`config.mk`:
```
export PLATFORM = asap7
export DESIGN_NAME = knowles_pipe_adder
export DESIGN_NICKNAME = d
export VERILOG_FILES = /design/src/rtl/knowles_pipe_adder.sv
export SDC_FILE = /design/constraint.sdc
export NUM_CORES = 1
export LEC_CHECK = 0
export ABC_AREA = 1
export BUFFER_PORTS_ARGS = -buffer_cell BUFx2_ASAP7_75t_R
export CORE_MARGIN = 1
export CORE_UTILIZATION = 25
export CORNER = BC
export CTS_CLUSTER_SIZE = 40
export DETAILED_ROUTE_END_ITERATION = 8
export SLEW_MARGIN = 25
export SYNTH_ARGS = -nofsm -noshare
export SYNTH_HDL_FRONTEND = slang
export SYNTH_SLANG_ARGS = --single-unit
```
`constraint.sdc`:
```
# times in ps, capacitances in fF
create_clock -name clk -period 400 [get_ports clk]
set_input_delay 40 -clock clk [delete_from_list [all_inputs] [get_ports clk]]
set_output_delay 40 -clock clk [all_outputs]
set_load 2 [all_outputs]
```
`src/rtl/knowles_pipe_adder.sv`:
```
// knowles_pipe_adder: parametrised, pipelined radix-2 Knowles prefix adder.
// Supports add/subtract, produces a signed-overflow flag, and uses a valid/ready
// handshake on both sides. Index 0 of the prefix vectors holds the carry-in.
// Index i (1..WIDTH-1) holds operand bit i. The prefix tree does not combine
// the top bit, WIDTH. A register may follow any prefix stage, and a result
// register always sits at the output.
module knowles_pipe_adder #(
    parameter int                       WIDTH     = 32,
    parameter int                       FANOUT    = 1,
    parameter logic [$clog2(WIDTH)-1:0] PIPE_MASK = '0
) (
    input  logic             clk,
    input  logic             rst_n,
    input  logic             in_valid,
    output logic             in_ready,
    input  logic [WIDTH:1]   A,
    input  logic [WIDTH:1]   B,
    input  logic             Ci,
    input  logic             Sub,
    output logic             out_valid,
    input  logic             out_ready,
    output logic [WIDTH:1]   S,
    output logic             Co,
    output logic             V
);

    localparam int N = $clog2(WIDTH);

    // Fanout used by prefix stage k. It is capped at the group size of that stage.
    function automatic int fan(input int k);
        int half;
        half = 1 << (k - 1);
        return (FANOUT < half) ? FANOUT : half;
    endfunction

    // Index of the lower node that feeds node i at prefix stage k.
    function automatic int lower_idx(input int k, input int i);
        return (i | (fan(k) - 1)) - (1 << (k - 1));
    endfunction

    // Returns 1 when node i already spans down to index 0 after k prefix stages.
    function automatic logic resolved(input int k, input int i);
        int lo  [WIDTH];
        int nxt [WIDTH];
        int j;
        for (int x = 0; x < WIDTH; x++) lo[x] = x;
        for (int s = 1; s <= k; s++) begin
            for (int x = 0; x < WIDTH; x++) begin
                nxt[x] = lo[x];
                if (lo[x] != 0) begin
                    j = lower_idx(s, x);
                    if (j >= 0) nxt[x] = lo[j];
                end
            end
            lo = nxt;
        end
        return lo[i] == 0;
    endfunction

    // Returns 1 when a pipeline register follows prefix stage k. The last stage
    // never gets one here, because the output register takes its place.
    function automatic logic has_reg(input int k);
        logic r;
        r = 1'b0;
        if (k >= 1 && k < N) r = PIPE_MASK[k-1];
        return r;
    endfunction

    // A single advance signal drives every stage, so the whole pipe shifts or holds together.
    logic adv;
    assign adv      = out_ready | ~out_valid;
    assign in_ready = adv;

    logic [WIDTH:1] bx;
    logic           c0;
    assign bx = Sub ? ~B : B;
    assign c0 = Sub | Ci;

    for (genvar k = 0; k <= N; k++) begin : stg
        // Comb outputs of stage k, then the same values after the optional register.
        logic [WIDTH-1:0] g, p, g_q, p_q;
        logic [WIDTH:1]   pb, pb_q;
        logic             a_w, bx_w, v, a_w_q, bx_w_q, v_q;

        if (k == 0) begin : bitwise
            assign g    = {A[WIDTH-1:1] & bx[WIDTH-1:1], c0};
            assign p    = {A[WIDTH-1:1] ^ bx[WIDTH-1:1], 1'b0};
            assign pb   = A ^ bx;
            assign a_w  = A[WIDTH];
            assign bx_w = bx[WIDTH];
            assign v    = in_valid;
        end else begin : prefix
            assign pb   = stg[k-1].pb_q;
            assign a_w  = stg[k-1].a_w_q;
            assign bx_w = stg[k-1].bx_w_q;
            assign v    = stg[k-1].v_q;
            for (genvar i = 0; i < WIDTH; i++) begin : node
                if (resolved(k - 1, i) || (lower_idx(k, i) < 0)) begin : pass
                    assign g[i] = stg[k-1].g_q[i];
                    assign p[i] = stg[k-1].p_q[i];
                end else if (resolved(k - 1, lower_idx(k, i))) begin : g_only
                    localparam int J = lower_idx(k, i);
                    assign g[i] = stg[k-1].g_q[i] | (stg[k-1].p_q[i] & stg[k-1].g_q[J]);
                    assign p[i] = 1'b0;
                end else begin : g_and_p
                    localparam int J = lower_idx(k, i);
                    assign g[i] = stg[k-1].g_q[i] | (stg[k-1].p_q[i] & stg[k-1].g_q[J]);
                    assign p[i] = stg[k-1].p_q[i] & stg[k-1].p_q[J];
                end
            end
        end

        if (has_reg(k)) begin : pipe_reg
            // Valid bit of this boundary: cleared by reset, shifts on advance.
            always_ff @(posedge clk or negedge rst_n) begin
                if (!rst_n) begin
                    v_q <= 1'b0;
                end else if (adv) begin
                    // NOTE: non-blocking so each stage captures its predecessor's pre-edge value.
                    v_q <= v;
                end
            end

            // NOTE: datapath bits have no reset; they are meaningless while v_q is low.
            // Datapath payload of this boundary: shifts on advance and holds on stall.
            always_ff @(posedge clk) begin
                if (adv) begin
                    g_q    <= g;
                    p_q    <= p;
                    pb_q   <= pb;
                    a_w_q  <= a_w;
                    bx_w_q <= bx_w;
                end
            end
        end else begin : no_reg
            assign g_q    = g;
            assign p_q    = p;
            assign pb_q   = pb;
            assign a_w_q  = a_w;
            assign bx_w_q = bx_w;
            assign v_q    = v;
        end
    end

    // The output logic forms the sum, carry-out and overflow from the fully resolved prefix carries.
    logic [WIDTH:1] s_c;
    logic           co_c, v_c;
    assign s_c  = stg[N].pb_q ^ stg[N].g_q;
    assign co_c = (stg[N].a_w_q & stg[N].bx_w_q) | (stg[N].pb_q[WIDTH] & stg[N].g_q[WIDTH-1]);
    assign v_c  = (stg[N].a_w_q == stg[N].bx_w_q) & (s_c[WIDTH] != stg[N].a_w_q);

    // The last-stage group propagate is not needed once every carry is resolved.
    logic unused_p;
    assign unused_p = ^stg[N].p_q;

    // Result register: loads only valid results, so bubbles and stalls leave S/Co/V untouched.
    always_ff @(posedge clk or negedge rst_n) begin
        if (!rst_n) begin
            out_valid <= 1'b0;
            S         <= '0;
            Co        <= 1'b0;
            V         <= 1'b0;
        end else if (adv) begin
            out_valid <= stg[N].v_q;
            if (stg[N].v_q) begin
                S  <= s_c;
                Co <= co_c;
                V  <= v_c;
            end
        end
    end

endmodule
```
==> results by group, run 1 <==
Status
  – Status: finished clean

Timing
  – Setup_tns: 0 ps
  – Max_slew headroom: 0.610
  – Minimum clock period: 304 ps
  – Slew Limit Fails: 0
  – Setup violations, final: 0
  – Final Hold Violating Endpoints: 0
  – Fmax achieved: 3290 MHz
  – Worst setup margin: 95.7 ps
  – Worst-margin pin slew: 125 ps
  – Max Clock Skew: 2.29 ps
  – Crit share post-route: 0.761
  – RSZ-0062 raised after global routing: false

Yosys
  – Ys Warns: 1
  – Prevailing post-synth register cell: DFFASRHQNx1
  – Synthesized area: 68.9 sq um
  – Number of synthesized register bits: 35
  – Top post-synthesis cells by count: INVx1, NAND2x1, NOR2x1
  – Most common cell in the netlist: INVx1
  – Synth Instances: 586
  – Top area cells in the synthesized netlist: DFFASRHQNx1, XOR2x2, OAI21x1, NAND2x1, NOR2x1
  – Sequential share of the synthesized area: 0.193
  – Yosys top cell area share: 0.193
  – Yosys cell types: 30
  – Post-Syn Area per Cell: 0.118 sq um
  – Asr flop ratio synth: 1.00
  – Cell taking the most area after synthesis: DFFASRHQNx1

Final layout
  – Nets: 797
  – Proportion of layout cells with a drive suffix above 1: 0.336
  – Finished Layout Cells: 848
  – Final core utilization: 0.300
  – Area grow syn2layout: 18.5%
  – FF+latch area: 13.3 sq um
  – Final Cell Area: 81.6 sq um
  – Multi-input gate area: 49.4 sq um
  – # diodes: 0
  – Fillcell total: 1373

Drt
  – Post-route ant nets: 0
  – Routed via count: 4871
  – DRT iter0 DRCs: 80
  – Drt pass-1 iters: 4
  – DR vias/cell: 5.74
  – Final WL: 1.50 mm
  – Wire length on M2: 659 um
  – Routed wl M3: 645 um
  – M4 WL post-DR: 134 um
  – DR WL/cell: 1.77 um
  – Drt drc: 0

CTS
  – CTS tree: built
  – Total CTS buffers: 5
  – H-tree lvl count: 2
  – Worst skew pair latency: 41 ps
  – Hold buffers post-CTS: 0
  – Clk sinks: 35
  – Post-cts gate resize count: 0
  – Root Buffer Master: BUFx4
  – # Post-CTS Setup Buffers: 0
  – Reg clk slew, reported paths: 17 ps
  – Clock buffer depth: 2

Floorplan
  – Die width: 18.6 um
  – Top Ports: 106
  – Starting Density: 0.253
  – Die area: 346 sq um
  – Core area: 272 sq um
  – DIE HEIGHT: 18.6 um
  – Num rows: 61

Setup path
  – WP data required: 427 ps
  – Worst Setup End Kind: flip-flop
  – Setup Crit Path Kind: primary input to flip-flop
  – Max FO, Critical Path: 16
  – Crit path DAT: 331 ps
  – CP startpoint kind: primary input

Placement
  – Placed wire-length estimate: 1.37 mm
  – Input/output buffers: 105
  – Post-DP Area: 80.7 sq um
  – Dpl ws: 56.5 ps
  – Placed Instances: 840
  – Gpl congestion: 0.560

Worst hold path
  – Hold/Removal Path Class: primary input to asynchronous set/reset pin

Global route
  – Largest net degree at the start of global routing: 36
  – Total GRT Usage: 0.0526
  – Vias in the first global route: 4635
  – First-pass GRT wire length: 2.30 mm
  – GRT overflow: 0

Pwr
  – Peak supply drop: 0.00296 V
  – Static leakage: 46.6 nW
  – Pwr dens: 9780 nW/um^2

Job
  – Max-cap check violation count: 0
==> sequential cells by signal, summed over array words and instances (netlist names) <==
name	flops
S	32
Co	1
out_valid	1
V	1
==> where the power goes <==
group / total (mW) / switching (mW) / internal, mW
clock network: 0.0979 / 0.0464 / 0.0514
registers: 0.190 / 0.0214 / 0.169
logic: 0.510 / 0.280 / 0.230
total: 0.798 / 0.348 / 0.450
==> final timing paths <==
path | slack, ps | cells after the start | start | to
max in group asynchronous | 357 | 1 | rst_n | S[3]
max reg2reg | 156 | 6 | out_valid | S[3]
min reg2reg | 38 | 1 | S[14] | S[14]
max | 96 | 15 | Sub | S[32]
min | 14 | 1 | rst_n | S[31]
min in group clk | 16 | 3 | out_ready | out_valid
==> critical path, cell delays in order <==
cell and delay, ps:
BUFx2 13, BUFx6f 16, XOR2x2 33, INVx1 10, FAx1 35, AO21x2 29, NAND2x2 8, AND2x4 16
OAI21x1 20, NAND2x2 11, NAND2x1 13, INVx1 12, FAx1 28, AND3x1 20, AO21x1 12
==> cell type report <==
type	instances	share of cell area
clock inverters	1	0.00107
multi-input cells	428	0.605
well taps	122	0.0436
repair buffers	108	0.0984
clock buffers	7	0.0100
flip-flops and latches	35	0.163
inverters	112	0.0602
tie cells	35	0.0188
==> metrics by stage <==
| step | power [mW] | hold WS, ps |
|---|---|---|
| CTS | 0.808 | 14.5 |
| global route | 0.834 | 14.6 |
| detailed placement | 0.710 | 38.4 |
| finish | 0.798 | 14.0 |
| floorplan | 0.604 | 23.1 |
| global placement | 0.708 | 38.3 |
==> placed cells by master, fill, tap and decap left out, drive strengths merged, types with 30 or more instances in the layout <==
cell type  count
TIEHI         35
OAI21         59
BUF          115
AOI21         46
INV          113
DFFASRHQN     35
NAND2         72
AO21          30
XOR2          69
NOR2          71
==> logic make-up (layout without fill, tap and decap cells) <==
| group | Yosys count | in the layout | share of synthesized area |
|---|---|---|---|
| fa+ha+maj | 2 | 2 | 0.00593 |
| flops | 35 | 35 | 0.193 |
| compound gates | 159 | 159 | 0.255 |
| buf+inv | 122 | 228 | 0.0895 |
| xor+xnor | 91 | 91 | 0.216 |
| simple gates | 176 | 176 | 0.241 |
| other cells | 1 | 35 | 0.000635 |
==> per-layer routing <==
layer,part of all wire,vias to the layer above,global-route usage
M4,0.089,60,0.0231
M2,0.44,2592,0.127
M6,0,0,0
M5,0.039,0,0.0146
M7,0,-,0
M1,-,2019,-
M3,0.43,200,0.0949
Power figures use the tool's default switching activity.
==> inputs of run 2 (changes only) <==
clock period = 305 ps   (was 400 ps; I/O delays follow)
==> run 2 against run 1 <==
  * Clock skew fell by 0.83 ps
  * Sequential power rose by 32%
  * Clock-buffer cell count did not move
  * Final cell count rose by 7.8%
  * Critical endpoint unchanged
  * Largest cell class unchanged
==> results by group, run 2 (synthesized netlist as in run 1, its figures left out) <==
Status
  – Status: finished clean

CTS
  – H-tree lvl count: 2
  – Clock buffer depth: 2
  – Total CTS buffers: 5
  – Hold buffers post-CTS: 0
  – CTS tree: built
  – Reg clk slew, reported paths: 15 ps
  – Worst skew pair latency: 40 ps
  – # Post-CTS Setup Buffers: 0
  – Post-cts gate resize count: 0
  – Clk sinks: 35
  – Root Buffer Master: BUFx4

Timing
  – Slew Limit Fails: 0
  – Max Clock Skew: 1.46 ps
  – RSZ-0062 raised after global routing: false
  – Setup violations, final: 0
  – Final Hold Violating Endpoints: 0
  – WHS: 6.28 ps
  – Crit share post-route: 0.878
  – Minimum clock period: 268 ps
  – Fmax achieved: 3730 MHz
  – Worst-margin pin slew: 122 ps
  – Max_slew headroom: 0.620

Final layout
  – Most frequent cells in the layout: INVx1, BUFx2, BUFx3
  – Multi-input gate area: 49.4 sq um
  – Nets: 864
  – # diodes: 0
  – Proportion of layout cells with a drive suffix above 1: 0.391
  – Most common cell after layout, fill and taps aside: INVx1
  – Fillcell total: 1397
  – Max reg flops: 32
  – FF+latch area: 13.3 sq um
  – Finished Layout Cells: 914
  – Area grow syn2layout: 26.9%
  – Reg with most FFs: S

Pwr
  – Switch share: 0.418
  – Static leakage: 51.4 nW
  – Total Power: 1.12 mW
  – Pwr dens: 12800 nW/um^2
  – Logic pwr share: 0.657
  – Flop pwr share: 0.224
  – Clk pwr share: 0.120
  – Peak supply drop: 0.00453 V
  – P_int: 0.651 mW
  – Net Sw Power: 0.467 mW

Drt
  – DR WL/cell: 1.69 um
  – M4 WL post-DR: 126 um
  – Drt drc: 0
  – Routed wl M3: 680 um
  – Post-route ant nets: 0
  – Drt pass-1 iters: 4
  – Highest metal used: M5
  – DRT iter0 DRCs: 41
  – DR vias/cell: 5.59
  – Wire length on M2: 686 um
  – Final WL: 1.55 mm
  – Routed via count: 5112

Global route
  – Vias in the first global route: 4953
  – Total GRT Usage: 0.0551
  – GRT overflow: 0
  – First-pass GRT wire length: 2.44 mm
  – Largest net degree at the start of global routing: 36

Setup path
  – CP startpoint kind: primary input
  – RR Endpoint: S[31]
  – Worst Setup End Kind: flip-flop
  – Setup Crit Path Kind: primary input to flip-flop
  – WP data required: 332 ps
  – Reg-to-Reg Start: out_valid
  – Crit path DAT: 295 ps
  – R2R depth: 6
  – Max FO, Critical Path: 8
  – R2r setup slk: 83 ps

Floorplan
  – Core area: 272 sq um
  – DIE HEIGHT: 18.6 um
  – Top Ports: 106
  – Die area: 346 sq um
  – Starting Density: 0.253
  – Die width: 18.6 um
  – Num rows: 61

Placement
  – Input/output buffers: 105
  – Placed Instances: 907
  – Gpl congestion: 0.548
  – Placed wire-length estimate: 1.42 mm

Job
  – Max-cap check violation count: 0

Worst hold path
  – Hold/Removal Path Class: primary input to asynchronous set/reset pin
-- run 2: cell types whose count changed in the layout (fill, tap and decap cells not counted) --
cell	change
BUFx3	+68
BUFx2	-1
BUFx6f	-1
BUFx8	+1
INVx4	-1
-- run 2: critical path: stages --
cell     delay [ps]
BUFx2            17
BUFx6f           18
XOR2x2           30
XOR2x2           28
NOR2x2            9
AO21x2           21
NAND2x2          10
AND2x4           15
OAI21x1          12
NAND2x2          12
NAND2x1          10
INVx1            12
FAx1             31
AND3x1           20
AO21x1           12
-- run 2: power groups by stage --
| stage | combinational [mW] | sequential, mW | clock [mW] |
|---|---|---|---|
| after floorplan | 0.542 | 0.250 | 0 |
| final | 0.734 | 0.250 | 0.134 |
| after global routing | 0.774 | 0.253 | 0.140 |
| after global placement | 0.740 | 0.254 | 0 |
| after detailed placement | 0.742 | 0.255 | 0 |
| after CTS | 0.743 | 0.251 | 0.136 |
-- run 2: through the flow --
step / instance area [sq um] / worst slack, ps / util / TNS, ps
after floorplan: 70.4 / 2.77 / - / 0
after global routing: 87.4 / 27.5 / 0.321 / 0
final: 87.4 / 37.2 / 0.321 / 0
after detailed placement: 86.5 / -5.02 / 0.318 / -5.02
after CTS: 87.4 / 36.5 / 0.321 / 0
after global placement: 86.5 / -0.708 / 0.318 / -0.708
-- run 2: final cells by class --
type | count | share of cell area
Tie cell | 35 | 0.0175
Inverter | 112 | 0.0562
Tap cell | 122 | 0.0407
Multi-Input combinational cell | 428 | 0.565
Timing Repair Buffer | 175 | 0.158
Sequential cell | 35 | 0.152
Clock buffer | 7 | 0.0105
-- run 2: worst max-delay path by stage --
stage               startpoint  endpoint  slack [ps]  cells past startpoint
floorplan                  Sub     S[32]           3                     15
global placement           Sub     S[32]        -0.7                     15
detailed placement         Sub     S[32]          -5                     15
CTS                        Sub     S[32]          36                     15
global route               Sub     S[32]          28                     15
finish                     Sub     S[32]          37                     15
-- run 2: layer usage --
metal / global-route usage / vias up
M1: - / 2149
M2: 0.138 / 2691
M3: 0.102 / 215
M4: 0.0157 / 57
M5: 0.0143 / 0
M6: 0 / 0
M7: 0 / -
==> inputs of run 3 (changes only) <==
CELL_PAD_IN_SITES_DETAIL_PLACEMENT = 2   (was unset)
CELL_PAD_IN_SITES_GLOBAL_PLACEMENT = 2   (was unset)
CORE_UTILIZATION = 36   (was 25)
PLACE_DENSITY_LB_ADDON = 0.1   (was unset)
==> run 3 against run 2 <==
  * Clock power fell by 4%
  * Sequential power barely moved
  * Flip-flop and latch count did not move
  * Critical path type unchanged
  * Maximum frequency rose by 0.13%
  * Largest cell class unchanged
  * Via count rose by 3.2%
  * Sequential share of layout area rose by 0.14 points
  * Critical endpoint unchanged
  * Worst setup slack improved by 0.35 ps
  * Critical path depth did not move
  * Clock-buffer cell count did not move
==> results by group, run 3 (synthesized netlist as in run 1, its figures left out) <==
Drt
  – Drt drc: 0
  – Highest metal used: M5
  – M4 WL post-DR: 100 um
  – DR WL/cell: 1.90 um
  – Drt pass-1 iters: 3
  – DR vias/cell: 5.93
  – Routed via count: 5274
  – DRT iter0 DRCs: 28
  – Post-route ant nets: 0
  – Wire length on M2: 733 um
  – Routed wl M3: 791 um
  – Final WL: 1.69 mm

Timing
  – Max Clock Skew: 1.57 ps
  – Setup violations, final: 0
  – Final Hold Violating Endpoints: 0
  – Fmax achieved: 3740 MHz
  – WHS: 3.24 ps
  – Max_slew headroom: 0.618
  – Slew Limit Fails: 0
  – RSZ-0062 raised after global routing: false
  – Setup_tns: 0 ps
  – Worst-margin pin slew: 122 ps
  – Minimum clock period: 267 ps
  – Crit share post-route: 0.877

Final layout
  – Final core utilization: 0.466
  – Reg with most FFs: S
  – Area grow syn2layout: 25.8%
  – Max reg flops: 32
  – Most common cell after layout, fill and taps aside: INVx1
  – Most frequent cells in the layout: INVx1, BUFx2, NAND2x1
  – Final Cell Area: 86.6 sq um
  – # diodes: 0
  – Fillcell total: 1382
  – Nets: 861
  – Proportion of layout cells with a drive suffix above 1: 0.390

Setup path
  – Setup Crit Path Kind: primary input to flip-flop
  – WP data required: 332 ps
  – Critical path's top delay family: simple AND/OR/NAND/NOR gates
  – Crit path DAT: 294 ps
  – Max FO, Critical Path: 9
  – CP startpoint kind: primary input
  – Worst Setup End Kind: flip-flop
  – Delay of the slowest critical-path stage: 30 ps
  – Slowest CP cell: XOR2x2
  – Cell Chain, Critical Path: BUFx2 -> BUFx6f -> XOR2x2 -> XOR2x2 -> NOR2x2 -> AO21x2 -> NAND2x2 -> AND2x4 -> OAI21x1 -> NAND2x2 -> NAND2x1 -> INVx1 -> FAx1 -> AND3x1 -> AO21x1
  – CP bufs+invs: 3

CTS
  – Clk sinks: 35
  – CTS tree: built
  – # Post-CTS Setup Buffers: 0
  – Clock buffer depth: 2
  – H-tree lvl count: 2
  – Total CTS buffers: 5
  – Post-cts gate resize count: 0
  – Worst skew pair latency: 41 ps
  – Root Buffer Master: BUFx4
  – Hold buffers post-CTS: 0
  – Reg clk slew, reported paths: 17 ps

Worst hold path
  – Hold/Removal Path Class: primary input to asynchronous set/reset pin

Global route
  – Vias in the first global route: 5592
  – GRT overflow: 0
  – Largest net degree at the start of global routing: 36
  – First-pass GRT wire length: 2.72 mm
  – Total GRT Usage: 0.0846

Floorplan
  – Core area: 186 sq um
  – Die width: 15.8 um
  – Die area: 251 sq um
  – Starting Density: 0.371
  – Num rows: 50
  – DIE HEIGHT: 15.8 um
  – Top Ports: 106

Status
  – Status: finished clean

Pwr
  – Static leakage: 51.3 nW
  – Peak supply drop: 0.00273 V
  – Pwr dens: 13000 nW/um^2

Job
  – Max-cap check violation count: 0

Placement
  – Placed wire-length estimate: 1.57 mm
  – Post-DP Area: 85.7 sq um
  – Input/output buffers: 105
  – Gpl congestion: 0.577
run 3: layer usage:
metal | GRT usage | vias up
M6 | 0 | 0
M1 | - | 2141
M4 | 0.0162 | 57
M3 | 0.169 | 191
M5 | 0.0236 | 0
M2 | 0.202 | 2885
M7 | 0 | -
run 3: per-stage QoR:
stage	std cells	worst slack, ps	total power [mW]
6_report	890	37.6	1.12
3_5_place_dp	882	-5.08	1.01
2_1_floorplan	620	2.77	0.792
5_1_grt	890	29.6	1.17
3_3_place_gp	882	-0.400	0.993
4_1_cts	890	37.6	1.13
run 3: area by class of cell:
class	instances	area (sq um)	area share
Tie cell	35	1.53	0.0177
Inverter	112	4.91	0.0567
Multi-Input combinational cell	428	49.4	0.570
Clock buffer	7	0.816	0.00942
Clock inverter	1	0.0875	0.00101
Sequential cell	35	13.3	0.153
Timing Repair Buffer	172	13.7	0.158
Tap cell	100	2.92	0.0337
run 3: path summary, 6_finish.rpt:
| check | startpoint | endpoint | slack (ps) | cells past startpoint |
|---|---|---|---|---|
| min reg2reg | S[17] | S[17] | 39 | 1 |
| min in group clk | out_ready | out_valid | 7 | 3 |
| max | Sub | S[32] | 38 | 15 |
| max in group asynchronous | rst_n | S[13] | 272 | 1 |
| max reg2reg | out_valid | S[24] | 97 | 6 |
| min | rst_n | S[28] | 3 | 1 |
run 3: worst reg2reg max path: stages (launching register included):
cell,delay (ps)
DFFASRHQNx1,40
INVx1,11
NAND2x1,31
AND2x2,32
BUFx3,38
NOR2x1,31
AOI21x1,12
run 3: where the power goes:
group | internal, mW | switching (mW)
clock network | 0.0674 | 0.0602
logic | 0.354 | 0.390
registers | 0.221 | 0.0291
